`src/rtl/cordic_pkg.sv`:
```
// cordic_pkg: Q-format constants, angle thresholds and atan table shared by the sequencer,
// the CORDIC pipeline and its models.
package cordic_pkg;
    localparam int DATA_W = 16;
    localparam int STAGES = 6;
    localparam logic [15:0] K_GAIN = 16'h26DD;
    localparam logic [15:0] ANGLE_90 = 16'h2D00;
    localparam logic [15:0] ANGLE_180 = 16'h5A00;
    localparam logic [15:0] ANGLE_270 = 16'h8700;
    localparam logic [15:0] ANGLE_360 = 16'hB400;
    // atan(2^-i) in Q8.8 degrees: 45, 26.57, 14.04, 7.13, 3.58, 1.79
    localparam logic [15:0] ATAN_Q88 [STAGES] = '{16'd11520, 16'd6801, 16'd3593, 16'd1824, 16'd916, 16'd458};

    function automatic logic [15:0] sat_neg(input logic [15:0] v);
        return (v == 16'h8000) ? 16'h7FFF : -v;
    endfunction
endpackage

```
`src/rtl/cordic_range_reduce.sv`:
```
// cordic_range_reduce: folds a Q9.7 full-circle angle into (-90,+90] deg as a Q8.8 target
// plus a flag saying the result must be negated.
module cordic_range_reduce
    import cordic_pkg::*;
(
    input  logic [15:0] angle_i,
    output logic [15:0] target_o,
    output logic        neg_o
);
    logic [15:0] a;
    logic [15:0] r;

    always_comb begin
        a = (angle_i >= ANGLE_360) ? angle_i - ANGLE_360 : angle_i;
        neg_o = (a > ANGLE_90) && (a <= ANGLE_270);
        r = (a <= ANGLE_90) ? a : (a <= ANGLE_270) ? a - ANGLE_180 : a - ANGLE_360;
        target_o = r << 1;
    end
endmodule

```
`src/rtl/cordic_seq_ctrl.sv`:
```
// cordic_seq_ctrl: request/response sequencer around the external CORDIC pipeline; tracks
// per-slot valid/sign alongside the pipeline and applies sign correction at the output.
module cordic_seq_ctrl
    import cordic_pkg::*;
#(
    parameter int          PIPE_DEPTH = 5,
    parameter int          W          = DATA_W,
    parameter logic [W-1:0] K_INIT    = K_GAIN
) (
    input  logic         clk,
    input  logic         rst,
    input  logic         in_valid,
    output logic         in_ready,
    input  logic [W-1:0] angle_in,
    output logic         out_valid,
    input  logic         out_ready,
    output logic [W-1:0] cos_out,
    output logic [W-1:0] sin_out,
    output logic         busy,
    output logic         cordic_reg_en,
    output logic [W-1:0] cordic_x_init,
    output logic [W-1:0] cordic_y_init,
    output logic [W-1:0] cordic_target_angle,
    input  logic [W-1:0] cordic_x_out,
    input  logic [W-1:0] cordic_y_out
);
    logic                stall;
    logic                en;
    logic                neg;
    logic [W-1:0]        target;
    logic [PIPE_DEPTH:0] v_q;
    logic [PIPE_DEPTH:0] n_q;
    logic                out_valid_q;
    logic [W-1:0]        cos_q, sin_q, cos_d, sin_d;
    logic [W-1:0]        x_init_q, y_init_q, target_q;

    cordic_range_reduce u_range_reduce (
        .angle_i  (angle_in),
        .target_o (target),
        .neg_o    (neg)
    );

    always_comb begin
        stall = out_valid_q && !out_ready;
        en = !stall && !rst;
        cos_d = n_q[PIPE_DEPTH] ? sat_neg(cordic_x_out) : cordic_x_out;
        sin_d = n_q[PIPE_DEPTH] ? sat_neg(cordic_y_out) : cordic_y_out;
    end

    // A single enable moves stage 0, the tracker and the output register in lockstep with the pipeline.
    always_ff @(posedge clk) begin
        if (rst) begin
            v_q         <= '0;
            n_q         <= '0;
            out_valid_q <= 1'b0;
            cos_q       <= '0;
            sin_q       <= '0;
            x_init_q    <= '0;
            y_init_q    <= '0;
            target_q    <= '0;
        end else if (en) begin
            x_init_q    <= K_INIT;
            y_init_q    <= '0;
            target_q    <= target;
            v_q         <= {v_q[PIPE_DEPTH-1:0], in_valid && in_ready};
            n_q         <= {n_q[PIPE_DEPTH-1:0], neg};
            out_valid_q <= v_q[PIPE_DEPTH];
            if (v_q[PIPE_DEPTH]) begin
                cos_q <= cos_d;
                sin_q <= sin_d;
            end
        end
    end

    assign in_ready            = en;
    assign cordic_reg_en       = en;
    assign out_valid           = out_valid_q;
    assign cos_out             = cos_q;
    assign sin_out             = sin_q;
    assign busy                = |v_q || out_valid_q;
    assign cordic_x_init       = x_init_q;
    assign cordic_y_init       = y_init_q;
    assign cordic_target_angle = target_q;
endmodule
```
`config.mk`:
```
export PLATFORM = ihp-sg13g2
export DESIGN_NAME = cordic_seq_ctrl
export DESIGN_NICKNAME = d
export VERILOG_FILES = /design/src/rtl/cordic_pkg.sv /design/src/rtl/cordic_range_reduce.sv /design/src/rtl/cordic_seq_ctrl.sv
export SDC_FILE = /design/constraint.sdc
export NUM_CORES = 1
export LEC_CHECK = 0
export ABC_AREA = 1
export ABC_CLOCK_PERIOD_IN_PS = 2520
export BUFFER_PORTS_ARGS = -buffer_cell sg13g2_buf_2
export CORE_ASPECT_RATIO = 1.4
export CORE_UTILIZATION = 45
export CTS_CLUSTER_SIZE = 5
export DETAILED_ROUTE_END_ITERATION = 6
export PLACE_DENSITY = 0.72
export SLEW_MARGIN = 20
export SYNTH_ARGS = -nofsm -noshare
export SYNTH_HDL_FRONTEND = slang
export SYNTH_SLANG_ARGS = --single-unit
```
`constraint.sdc`:
```
create_clock -name clk -period 2.52 [get_ports clk]
set_clock_uncertainty 0.15 [all_clocks]
set_input_delay 0.378 -clock clk [delete_from_list [all_inputs] [get_ports clk]]
set_output_delay 0.378 -clock clk [all_outputs]
set_load 0.05 [all_outputs]
```
==> results.txt, run 1 <==
- Worst hold path class: input pin to flop
- Headroom to the max-slew limit came out at 87.1%.
- Initial antenna violation count: 0
- Once the floorplan was initialized, standard cells occupied 46.7% of the core.
- The repair_antennas step left the layout with diodes totalling 0.
- Compared with the post-synthesis result, the final layout area differs by 32.8%.
- For the worst-skew pair, the clock arrives at the later sink with an insertion delay of about 0.29 ns.
- The number of hold buffers added after CTS was 0.
- Number of global-route vias before repair: about 3,600
* Drt first pass iters: 4
- RSZ-0062 raised after global routing: no
- The cell count after synthesis came out at 494.
- Routability congestion estimate from global placement: ~0.56
- In this run, the number of DRC markers left after iteration 0 of detailed routing was approximately 150.
* Number of max-fanout violations in the final report: 1
* Total Die Area: 24,800 sq um
* Post-route setup TNS: 0 ns
- Switching pwr: 0.548 mW
- Worst-case clock buffer depth: 2
* Netlist Area Pre-Place: 6700 sq um
* Maximum number of pins on one net before global-route repair: 17
- Summing all multi-input logic gate instances after layout gives between 3000 and 4000 sq um.
- Peak clock frequency supported by timing: 497 MHz
- The commonest cells after synthesis are nand2_1 (71), dfrbpq_1 (61), a21oi_1 (55).
* Die boundary width: 138 um
* Register area: 2990 sq um
* Average via count per standard cell: slightly above 5
- Global routing consumed, over all layers together, roughly 8.4% of the routing resources.
- CTS tree: done
* Pins over their slew limit: 0
- CTS H-Tree Depth: 4
- Internal power comes to 2.36 mW.
- Placeable core region: 14,400 sq um
* Crit-path slowest cell: nand3_1
* Required time at the endpoint of the critical path: 2.53 ns
* Wire length of the first global-routing pass: between 20 and 25 mm
- Library cell occupying the most area in the post-synthesis netlist: dfrbpq_1
* Post-synthesis average cell area: 13.6 sq um
- Category of the worst setup path launch point: input pin
* Antenna Violating Nets Remaining: 0
* Finish-stage setup viols: 0
- After detailed routing, the total wire length is 14.5 mm.
- Number of synthesized register bits: 61
- Clock net sink count: 61
- The number of clock buffers added by TritonCTS is 17.
- Clock-pin slew was measured on the worst setup and hold paths at 0.03 ns.
- The routed design could run at a clock period as short as 2.01 ns.
- Yosys attributes the largest share of cell area to dfrbpq_1 (45%), nand2_1 (7.7%), a21oi_1 (7.4%).
- Comb power frac: 9.0%
- The die is 179 um tall.
- Number of unique standard cell types used by synthesis: 25
* # Max-Cap Violations: 0
- Yosys instantiated no cell more often than nand2_1.
* Static leakage: 390 nW
* Leading register cell type out of synthesis: dfrbpq_1
- The critical path is of the input pin to flop type.
- Net switching is about a fifth of the power.
- Summing the sequential cell areas from Yosys gives 44.6% of the chip area.
- Fillers: 795
- Maximum fanout encountered on the critical timing path: 8
- The signal on the critical path passes through buf_2 -> nor2_2 -> nand4_1 -> nor3_1 -> nand2b_1 -> nor2_1 -> nand2b_1 -> nor3_2 -> nand3_1 -> nor2b_1 -> nand2_1 -> buf_1 -> a22oi_1.
- Count of yosys warnings during synthesis: 1
* R2r setup slk: ~0.88 ns
- Hold violation total from the final report: 0
- Failing checks: max-fanout violations
* Clk network pwr share: about 45%
- Power density of the placed cells: 327 nW/um^2
* Total half-perimeter wirelength after legalization and detailed placement: 12.0 mm
- Prior to clock tree synthesis, the placed netlist has a worst setup slack of just under 0.3 ns.
- After detailed routing, the average wire length per cell comes to 21.2 um.
- Data arrives at the worst endpoint at 2.02 ns.
- The routed layout has 3,492 vias.
- Count of buffers inserted at the top-level ports: 111
- Postcts setup bufs: 0
* Number of top-level pins: 136
- On the worst path, the slowest cell contributes a delay of around 0.19 ns.
- For the pin with the worst max-slew slack, the measured transition is 0.323 ns.
* Kind of end point of the critical path: flop
- The synthesized design devotes to its leading area cell type 44.6% of total area.
- Final clock period utilization by the worst path: 79.9%
- PostCTS Resize Cnt: 0
* Final critical-path setup slack: 0.506 ns
- Number of remaining DRC errors: 0
* Number of nets at the end of the flow: 738
- Part of the power in registers: roughly 46%
* Number of placement rows: 37
- The run finished, with violations left.
- IR analysis of the VDD net gives a maximum drop of 2.32 mV.
* Clock tree root driver cell: buf_8
* Layout cell share with drive strength beyond 1: 22.9%
- Global routing finished with a remaining overflow of 0.
- The design received a total of 0 well taps at floorplan.
* Library cell appearing most often on the critical path: nand2b_1
==> worst paths after layout <==
path	from	to	cells past startpoint
setup / recovery	cordic_x_out[1]	cos_out[7]	13
hold / removal	rst	cordic_x_init[0]	2
setup reg to reg	out_valid	cos_out[5]	9
hold reg to reg	cordic_target_angle[3]	cordic_target_angle[3]	2
==> critical path, delay by kind of cell <==
| family | cells | cell delay [ns] |
|---|---|---|
| simple gates | 10 | 1.30 |
| buf+inv | 2 | 0.25 |
| compound gates | 1 | 0.10 |
==> metal layers <==
metal,up-vias,GRT usage [%],routed length [um]
Metal1,1898,-,-
Metal2,1542,22.6,7910
Metal3,52,12.6,6360
Metal4,0,0,272
Metal5,-,0,0
==> power groups by stage <==
stage | Sequential, mW | Clock (mW) | Combinational, mW
after floorplan | 1.39 | 0 | 0.153
after global placement | 1.36 | 0 | 0.252
after detailed placement | 1.36 | 0 | 0.256
after CTS | 1.35 | 1.33 | 0.257
after global routing | 1.35 | 1.37 | 0.286
final | 1.35 | 1.31 | 0.261
==> logic make-up (layout without fill, tap and decap cells) <==
logic type | Yosys count | after routing | synth area share, %
flops | 61 | 61 | 44.6
xor+xnor | 31 | 31 | 6.71
simple gates | 191 | 191 | 23.8
buf+inv | 106 | 216 | 10.4
compound gates | 103 | 103 | 14.3
other cells | 2 | 85 | 0.217
==> cell usage in the layout, fill, tap and decap left out, types with 27 or more instances in the layout <==
cell type,n
buf_2,111
nand2_1,71
dfrbpq_1,61
tiehi,61
inv_1,56
a21oi_1,55
nor2_1,54
o21ai_1,34
buf_1,32
xnor2_1,27
==> registers in the layout (all words and copies together), names as in the netlist <==
register	count
cos_out	16
out_valid	1
cordic_x_init	1
cordic_target_angle	15
v_q	6
sin_out	16
n_q	6
==> layout make-up <==
cell class / count / share of cell area, %
clock buffers: 17 / 8.42
clock inverters: 3 / 0.183
inverters: 53 / 3.24
multi-input cells: 325 / 33.7
flip-flops and latches: 61 / 33.6
tie cells: 85 / 6.93
repair buffers: 143 / 13.9
==> through the flow <==
stage / power, mW / instance area (sq um) / util (%) / instances / hold slack, ns
detailed placement: 1.61 / 8140 / 56.6 / 667 / 0.129
global route: 3.00 / 8900 / 62.0 / 687 / 0.108
finish: 2.91 / 8900 / 62.0 / 687 / 0.119
floorplan: 1.54 / 7300 / - / 577 / 0.118
global placement: 1.61 / 8140 / 56.6 / 667 / 0.124
CTS: 2.93 / 8900 / 62.0 / 687 / 0.101
(Power assumes the default switching activity.)
==> inputs of run 2 (changes only) <==
--- a/config.mk
+++ b/config.mk
@@ -6,13 +6,13 @@
 export NUM_CORES = 1
 export LEC_CHECK = 0
 export ABC_AREA = 1
-export ABC_CLOCK_PERIOD_IN_PS = 2520
+export ABC_CLOCK_PERIOD_IN_PS = 1700
 export BUFFER_PORTS_ARGS = -buffer_cell sg13g2_buf_2
 export CORE_ASPECT_RATIO = 1.4
 export CORE_UTILIZATION = 45
 export CTS_CLUSTER_SIZE = 5
 export DETAILED_ROUTE_END_ITERATION = 6
-export PLACE_DENSITY = 0.72
+export PLACE_DENSITY = 0.75
 export SLEW_MARGIN = 20
 export SYNTH_ARGS = -nofsm -noshare
 export SYNTH_HDL_FRONTEND = slang
==> constraint.sdc (replaced) <==
create_clock -name clk -period 1.7 [get_ports clk]
set_clock_uncertainty 0.15 [all_clocks]
set_input_delay 0.255 -clock clk [delete_from_list [all_inputs] [get_ports clk]]
set_output_delay 0.255 -clock clk [all_outputs]
set_load 0.05 [all_outputs]
==> results.txt, run 2 (synthesized netlist as in run 1, its figures left out) <==
* Status: finished, violations left (unchanged)
- Failing checks: max-fanout violations (unchanged)
- Worst-Margin Slew: 0.249 ns (was 0.323 ns)
- Drt first pass iters: 4 (unchanged)
* Via total after detailed routing: 3,620 (was 3,492)
* Overall power of the completed layout: 4.33 mW (was 2.91 mW)
- The critical path data arrival time is 1.19 ns (was 2.02 ns).
* Pins over their slew limit: 0 (unchanged)
- # Max-Cap Violations: 0 (unchanged)
- Starting density of the core: 46.7% (unchanged)
* Clock net sink count: 61 (unchanged)
- Routed length per instance: 20.1 um (was 21.2 um)
- Commonest non-fill, non-tap cells in the layout: buf_2 (115), buf_1 (78), nand2_1 (70) (was buf_2 (111), nand2_1 (71), dfrbpq_1 (61), tiehi (61), inv_1 (56))
* Static leakage: 367 nW (was 390 nW)
- The endpoint of the worst hold-timing path was cordic_target_angle[9] (was cordic_x_init[0]).
- The clock period could shrink to approximately 1.6 ns.
- Start-to-end type of the worst setup path: input pin to output pin (was input pin to flop)
* Total half-perimeter wirelength after legalization and detailed placement: 12.2 mm (was 12.0 mm)
* Num CTS Buffers: 17 (unchanged)
* Clock tree root driver cell: buf_8 (unchanged)
- Most common cell after layout, fill and taps aside: buf_2 (unchanged)
- Layout cell share with drive strength beyond 1: 23.1% (was 22.9%)
* Clock latency of the later-clocked register in the worst-skew pair: 0.29 ns (about the same)
- The sort of element at the start of the critical path is an input pin (unchanged).
- The area growth from synthesis to layout was 39.9% (was 32.8%).
- Routability congestion estimate from global placement: 0.560 (was 0.563)
- Number of nets at the end of the flow: 792 (was 738)
- The number of global-route vias before repair is 3,701 (was 3,630).
- Peak clock frequency supported by timing: 626 MHz
* Launch point of the worst reg-to-reg path: out_valid (unchanged)
- Overall die height: 179 um (unchanged)
- Finish-stage setup viols: 0 (unchanged)
- The clock transition at the registers of the reported paths came to 0.03 ns (about the same).
* Worst hold path startpoint: angle_in[8] (was rst)
* Kind of end point of the critical path: output pin (was flop)
- Total Die Area: 24,800 sq um (unchanged)
* Number of remaining DRC errors: 0 (unchanged)
- The total routing resource utilization after global routing is 8.50% (was 8.44%).
- CTS H-Tree Depth: 4 (unchanged)
- First DRT Iteration DRCs: 241 (was 154)
- Cell count of the worst reg-to-reg path: 8 (was 9)
* Die boundary width: 138 um (unchanged)
- Worst hold path class: input pin to flop (unchanged)
- The clock tree from TritonCTS is done (unchanged).
* Wire length of the first global-routing pass: 23.5 mm (was 23.2 mm)
* Initial antenna violation count: 0 (unchanged)
- The max-fanout violation count was 1 (unchanged).
* Number of top-level pins: 136 (unchanged)
- The required time reported for the critical path endpoint is 1.29 ns (was 2.53 ns).
- Global route overflow: 0 (unchanged)
- The post-detailed-route via-to-cell ratio is 4.89 (was 5.08).
- Number of placement rows: 37 (unchanged)
* Area after DPL: 8570 sq um (was 8140 sq um)
* Final clock period utilization by the worst path: 94.0%
* Number of cells on the worst hold path: 3 (was 2)
- The largest fanout on the critical path came to 8 (unchanged).
- Antenna cell count: 0 (unchanged)
- Endpoint of the worst register-to-register path: sin_out[3] (was cos_out[5])
* Headroom to the max-slew limit: 90.1% (was 87.1%)
- Placeable core region: 14,400 sq um (unchanged)
* Count of buffers inserted at the top-level ports: 111 (unchanged)
- The summed area of non-filler cells in the final layout was 9380 sq um (was 8900 sq um).
- The number of tapcells came to 0 (unchanged).
- Hold violation total from the final report: 0 (unchanged)
* Antenna Violating Nets Remaining: 0 (unchanged)
- The largest net degree at the start of global routing is 17 (unchanged).
* Worst voltage drop across the vdd grid: 5.89 mV (was 2.32 mV)
* Power density of the placed cells: 462 nW/um^2 (was 327 nW/um^2)
* Final routed wirelength across all metal layers: 14.9 mm (was 14.5 mm)
- The internal reg-to-reg setup slack is 0.37 ns (was 0.88 ns).
- Worst-case clock buffer depth: 2 (unchanged)
-- run 2: repair_timing --
item | CTS | global route
hold buffers | 1 | 0
endpoints found under the hold margin | 4 | 0
resized for setup | 0 | 3
setup endpoints to repair | 0 | 9
setup buffers | 0 | 2
-- run 2: how the worst max path moves through the flow --
| stage | slack (ns) | to | depth (start not counted) | startpoint |
|---|---|---|---|---|
| global route | -0.006 | cos_out[13] | 14 | cordic_x_out[1] |
| floorplan | -0.06 | sin_out[6] | 12 | cordic_y_out[1] |
| detailed placement | -0.13 | cordic_target_angle[11] | 17 | angle_in[13] |
| CTS | 0.09 | in_ready | 5 | rst |
| global placement | -0.08 | cos_out[6] | 13 | cordic_x_out[1] |
| finish | 0.10 | in_ready | 5 | rst |
-- run 2: final cells by class --
class,instances,area [sq um]
tie,85,617
timing repair buffer,197,1690
sequential,61,2990
multi-input combinational,325,3020
clock buffer,17,749
inverter,53,292
fill,759,4990
clock inverter,3,16.3
-- run 2: stage by stage --
step                setup WS, ns  hold WS, ns  setup TNS (ns)  utilization [%]  std cells
CTS                       0.0916      0.00278               0             65.1        739
finish                     0.102       0.0295               0             65.3        741
detailed placement        -0.132        0.127           -2.62             59.6        718
global route            -0.00614       0.0205        -0.00614             65.3        741
global placement         -0.0814        0.124           -1.55             59.6        718
floorplan                -0.0649        0.118          -0.645                -        577
-- run 2: critical path, cell delays in order --
cell	delay, ns
dlygate4sd3_1	0.36
buf_2	0.12
nor2_2	0.07
buf_1	0.18
buf_2	0.20
-- run 2: per-layer routing --
layer   GRT usage [%]  vias up  wire [um]
Metal2           23.0     1547       8330
Metal5              0        -          0
Metal4              0        0        316
Metal3           12.5       67       6240
Metal1              -     2006          -
-- run 2: where the power goes --
part / total, mW / switching, mW / internal, mW
Combinational: 0.413 / 0.284 / 0.129
Sequential: 2.00 / 0.0110 / 1.98
Clock: 1.92 / 0.513 / 1.41
Total: 4.33 / 0.808 / 3.52
==> inputs of run 3 (changes only) <==
--- a/config.mk
+++ b/config.mk
@@ -6,7 +6,7 @@
 export NUM_CORES = 1
 export LEC_CHECK = 0
 export ABC_AREA = 1
-export ABC_CLOCK_PERIOD_IN_PS = 1700
+export ABC_CLOCK_PERIOD_IN_PS = 1430
 export BUFFER_PORTS_ARGS = -buffer_cell sg13g2_buf_2
 export CORE_ASPECT_RATIO = 1.4
 export CORE_UTILIZATION = 45
==> constraint.sdc (replaced) <==
create_clock -name clk -period 1.43 [get_ports clk]
set_clock_uncertainty 0.15 [all_clocks]
set_input_delay 0.2145 -clock clk [delete_from_list [all_inputs] [get_ports clk]]
set_output_delay 0.2145 -clock clk [all_outputs]
set_load 0.05 [all_outputs]
==> results.txt, run 3 (synthesized netlist as in run 1, its figures left out) <==
- Layout Area Growth over Synthesis: 49.4% (was 39.9%)
- The starting density of the core was 46.7% (unchanged).
- The critical path's largest stage delay was 0.13 ns (was 0.36 ns).
- The area of the placeable core is 14,400 sq um (unchanged).
* Worst-case clock buffer depth: 2 (unchanged)
* CTS H-Tree Depth: 4 (unchanged)
* Arrival time worst endpoint: 1.54 ns (was 1.19 ns)
- The count of pins over their slew limit came to 0 (unchanged).
- Status: finished, violations left (unchanged)
- Start-to-end type of the worst setup path: input pin to flop (was input pin to output pin)
* Total Die Area: 24,800 sq um (unchanged)
- Power density of the placed cells: 534 nW/um^2 (was 462 nW/um^2)
- The ratio of cells with drive above 1 in the final layout is 27.2% (was 23.1%).
- Static leakage: 331 nW (was 367 nW)
- Global routing usage summed across all routing layers: 8.81% (was 8.50%)
* Final routed wirelength across all metal layers: 16.2 mm (was 14.9 mm)
- The family with the most delay on the worst path is simple AND/OR/NAND/NOR gates (was buffers and inverters).
- The number of antenna repair diodes was 0 (unchanged).
* Placed Cells: 731 (was 718)
* Die boundary width: 138 um (unchanged)
* Clock latency of the later-clocked register in the worst-skew pair: 0.29 ns (about the same)
* Total half-perimeter wirelength after legalization and detailed placement: 12.5 mm (was 12.2 mm)
- The clock tree from TritonCTS is done (unchanged).
- Worst-Margin Slew: 0.251 ns (was 0.249 ns)
- Global route overflow: 0 (unchanged)
* Initial antenna violation count: 0 (unchanged)
* Clock tree root driver cell: buf_8 (unchanged)
- The detailed-route DRC error count was 0 (unchanged).
- The cell row count came to 37 (unchanged).
- Commonest non-fill, non-tap cells in the layout: buf_1 (118), buf_2 (116), nand2_1 (62) (was buf_2 (115), buf_1 (78), nand2_1 (70)).
- The count of boundary I/O pins is 136 (unchanged).
* Clock edge transition at the registers on the reported setup and hold paths: 0.03 ns (about the same)
* Maximum number of pins on one net before global-route repair: 17 (unchanged)
- Hold_ws: 0.0104 ns (was 0.0295 ns)
* Hold violation total from the final report: 0 (unchanged)
* Routed length per instance: 20.4 um (was 20.1 um)
- The count of input and output buffers was 111 (unchanged).
* Clock net sink count: 61 (unchanged)
- Most common cell after layout, fill and taps aside: buf_1 (was buf_2)
* First DRT Iteration DRCs: 208 (was 241)
- Area after DPL: 8720 sq um (was 8570 sq um)
- Number of buffer and inverter stages on the critical path: 3 (was 4)
* Num CTS Buffers: 17 (unchanged)
* Headroom to the max-slew limit: 90.0% (was 90.1%)
* Required time at the endpoint of the critical path: 1.44 ns (was 1.29 ns)
- Number of well-tap cells placed: 0 (unchanged)
* Final clock period utilization by the worst path: 107%
- The largest voltage drop on the vdd net came to 8.86 mV (was 5.89 mV).
* Post-place setup slack: -0.384 ns (was -0.132 ns)
- The final weighted congestion of routability-driven global placement came to 0.561 (was 0.560).
- Overall power of the completed layout: 5.35 mW (was 4.33 mW)
- Cell chain of the critical path: buf_16 -> nor2_2 -> nand4_1 -> buf_2 -> nor3_2 -> nand2b_1 -> nor2_2 -> nand2b_1 -> nor3_2 -> nand3_1 -> nor2b_1 -> nand2_2 -> buf_4 -> a22oi_1 (was dlygate4sd3_1 -> buf_2 -> nor2_2 -> buf_1 -> buf_2)
- The final count of negative-setup-slack endpoints came to 17 (was 0).
* Number of max-fanout violations in the final report: 1 (unchanged)
- Overall die height: 179 um (unchanged)
* Number of nets at the end of the flow: 829 (was 792)
* Antenna Violating Nets Remaining: 0 (unchanged)
* Drt first pass iters: 4 (unchanged)
- The worst-path cell with the longest stage delay was nand3_1 (was dlygate4sd3_1).
- The first-pass GRT wire length came to 24.4 mm (was 23.5 mm).
* Peak clock frequency supported by timing: approximately 650 MHz
- Final non-filler cell area: 10,000 sq um (was 9380 sq um)
- Failing checks: max-fanout violations, negative setup slack (was max-fanout violations)
- The sort of element at the end of the critical path is a flop (was output pin).
- The path class of the lowest-slack min-delay path was input pin to flop (unchanged).
* Final critical-path setup slack: -0.107 ns (was 0.102 ns)
- RSZ-0062 raised after global routing: yes
* Via total after detailed routing: 3,857 (was 3,620)
- Maximum fanout encountered on the critical timing path: 4 (was 8)
- The non-filler instance count after layout was 790 (was 741).
- Final critical path time including I/O delays and setup: 1.54 ns
- The max capacitance violation total was 0 (unchanged).
- Number of global-route vias before repair: 3,840 (was 3,701)
* Average via count per standard cell: 4.88 (was 4.89)
- Category of the worst setup path launch point: input pin (unchanged)
-- run 3: per-layer routing --
layer | global-route usage (%) | wire length (um) | vias up | share of wire (%)
Metal1 | - | - | 2093 | -
Metal3 | 12.2 | 6430 | 77 | 40
Metal2 | 24.9 | 9390 | 1687 | 58
Metal4 | 0 | 334 | 0 | 2.1
Metal5 | 0 | 0 | - | 0
-- run 3: worst register-to-register path, stage delays in order, from the launching register on --
cell      delay [ns]
dfrbpq_2        0.19
nor2b_1         0.09
nor2_2          0.08
inv_2           0.04
nor2_2          0.21
buf_1           0.22
nand2_1         0.08
nor2_1          0.07
a21oi_1         0.06
-- run 3: through the flow --
stage | utilization (%) | TNS, ns
6_report | 69.7 | -1.24
5_1_grt | 69.7 | -4.64
4_1_cts | 68.9 | -0.0413
3_5_place_dp | 60.7 | -12.44
3_3_place_gp | 60.7 | -10.43
2_1_floorplan | - | -7.10
-- run 3: path summary, 6_finish.rpt --
kind,slack [ns],endpoint,start,depth (start not counted)
min reg2reg,0.14,cordic_target_angle[8],cordic_target_angle[8],2
max,-0.11,cos_out[3],cordic_x_out[1],14
min,0.01,sin_out[15],cordic_y_out[15],4
max reg2reg,0.12,sin_out[14],out_valid,8
-- run 3: repair_timing --
action / in CTS / in global routing
pin swaps: 4 / 13
setup buffers: 20 / 13
hold buffers: 3 / 0
resized for setup: 12 / 21
endpoints found under the setup margin: 30 / 41
endpoints found under the hold margin: 7 / 0
-- run 3: final cells by class --
type | instances | area (sq um)
timing repair buffer | 234 | 2090
inverter | 53 | 305
clock buffer | 29 | 836
sequential | 61 | 2990
clock inverter | 3 | 16.3
tie | 85 | 617
multi-input combinational | 325 | 3160
fill | 752 | 4350
-- run 3: power breakdown --
part           internal [mW]  switching (mW)
clock network           1.77           0.660
registers               2.36          0.0134
logic                  0.189           0.357
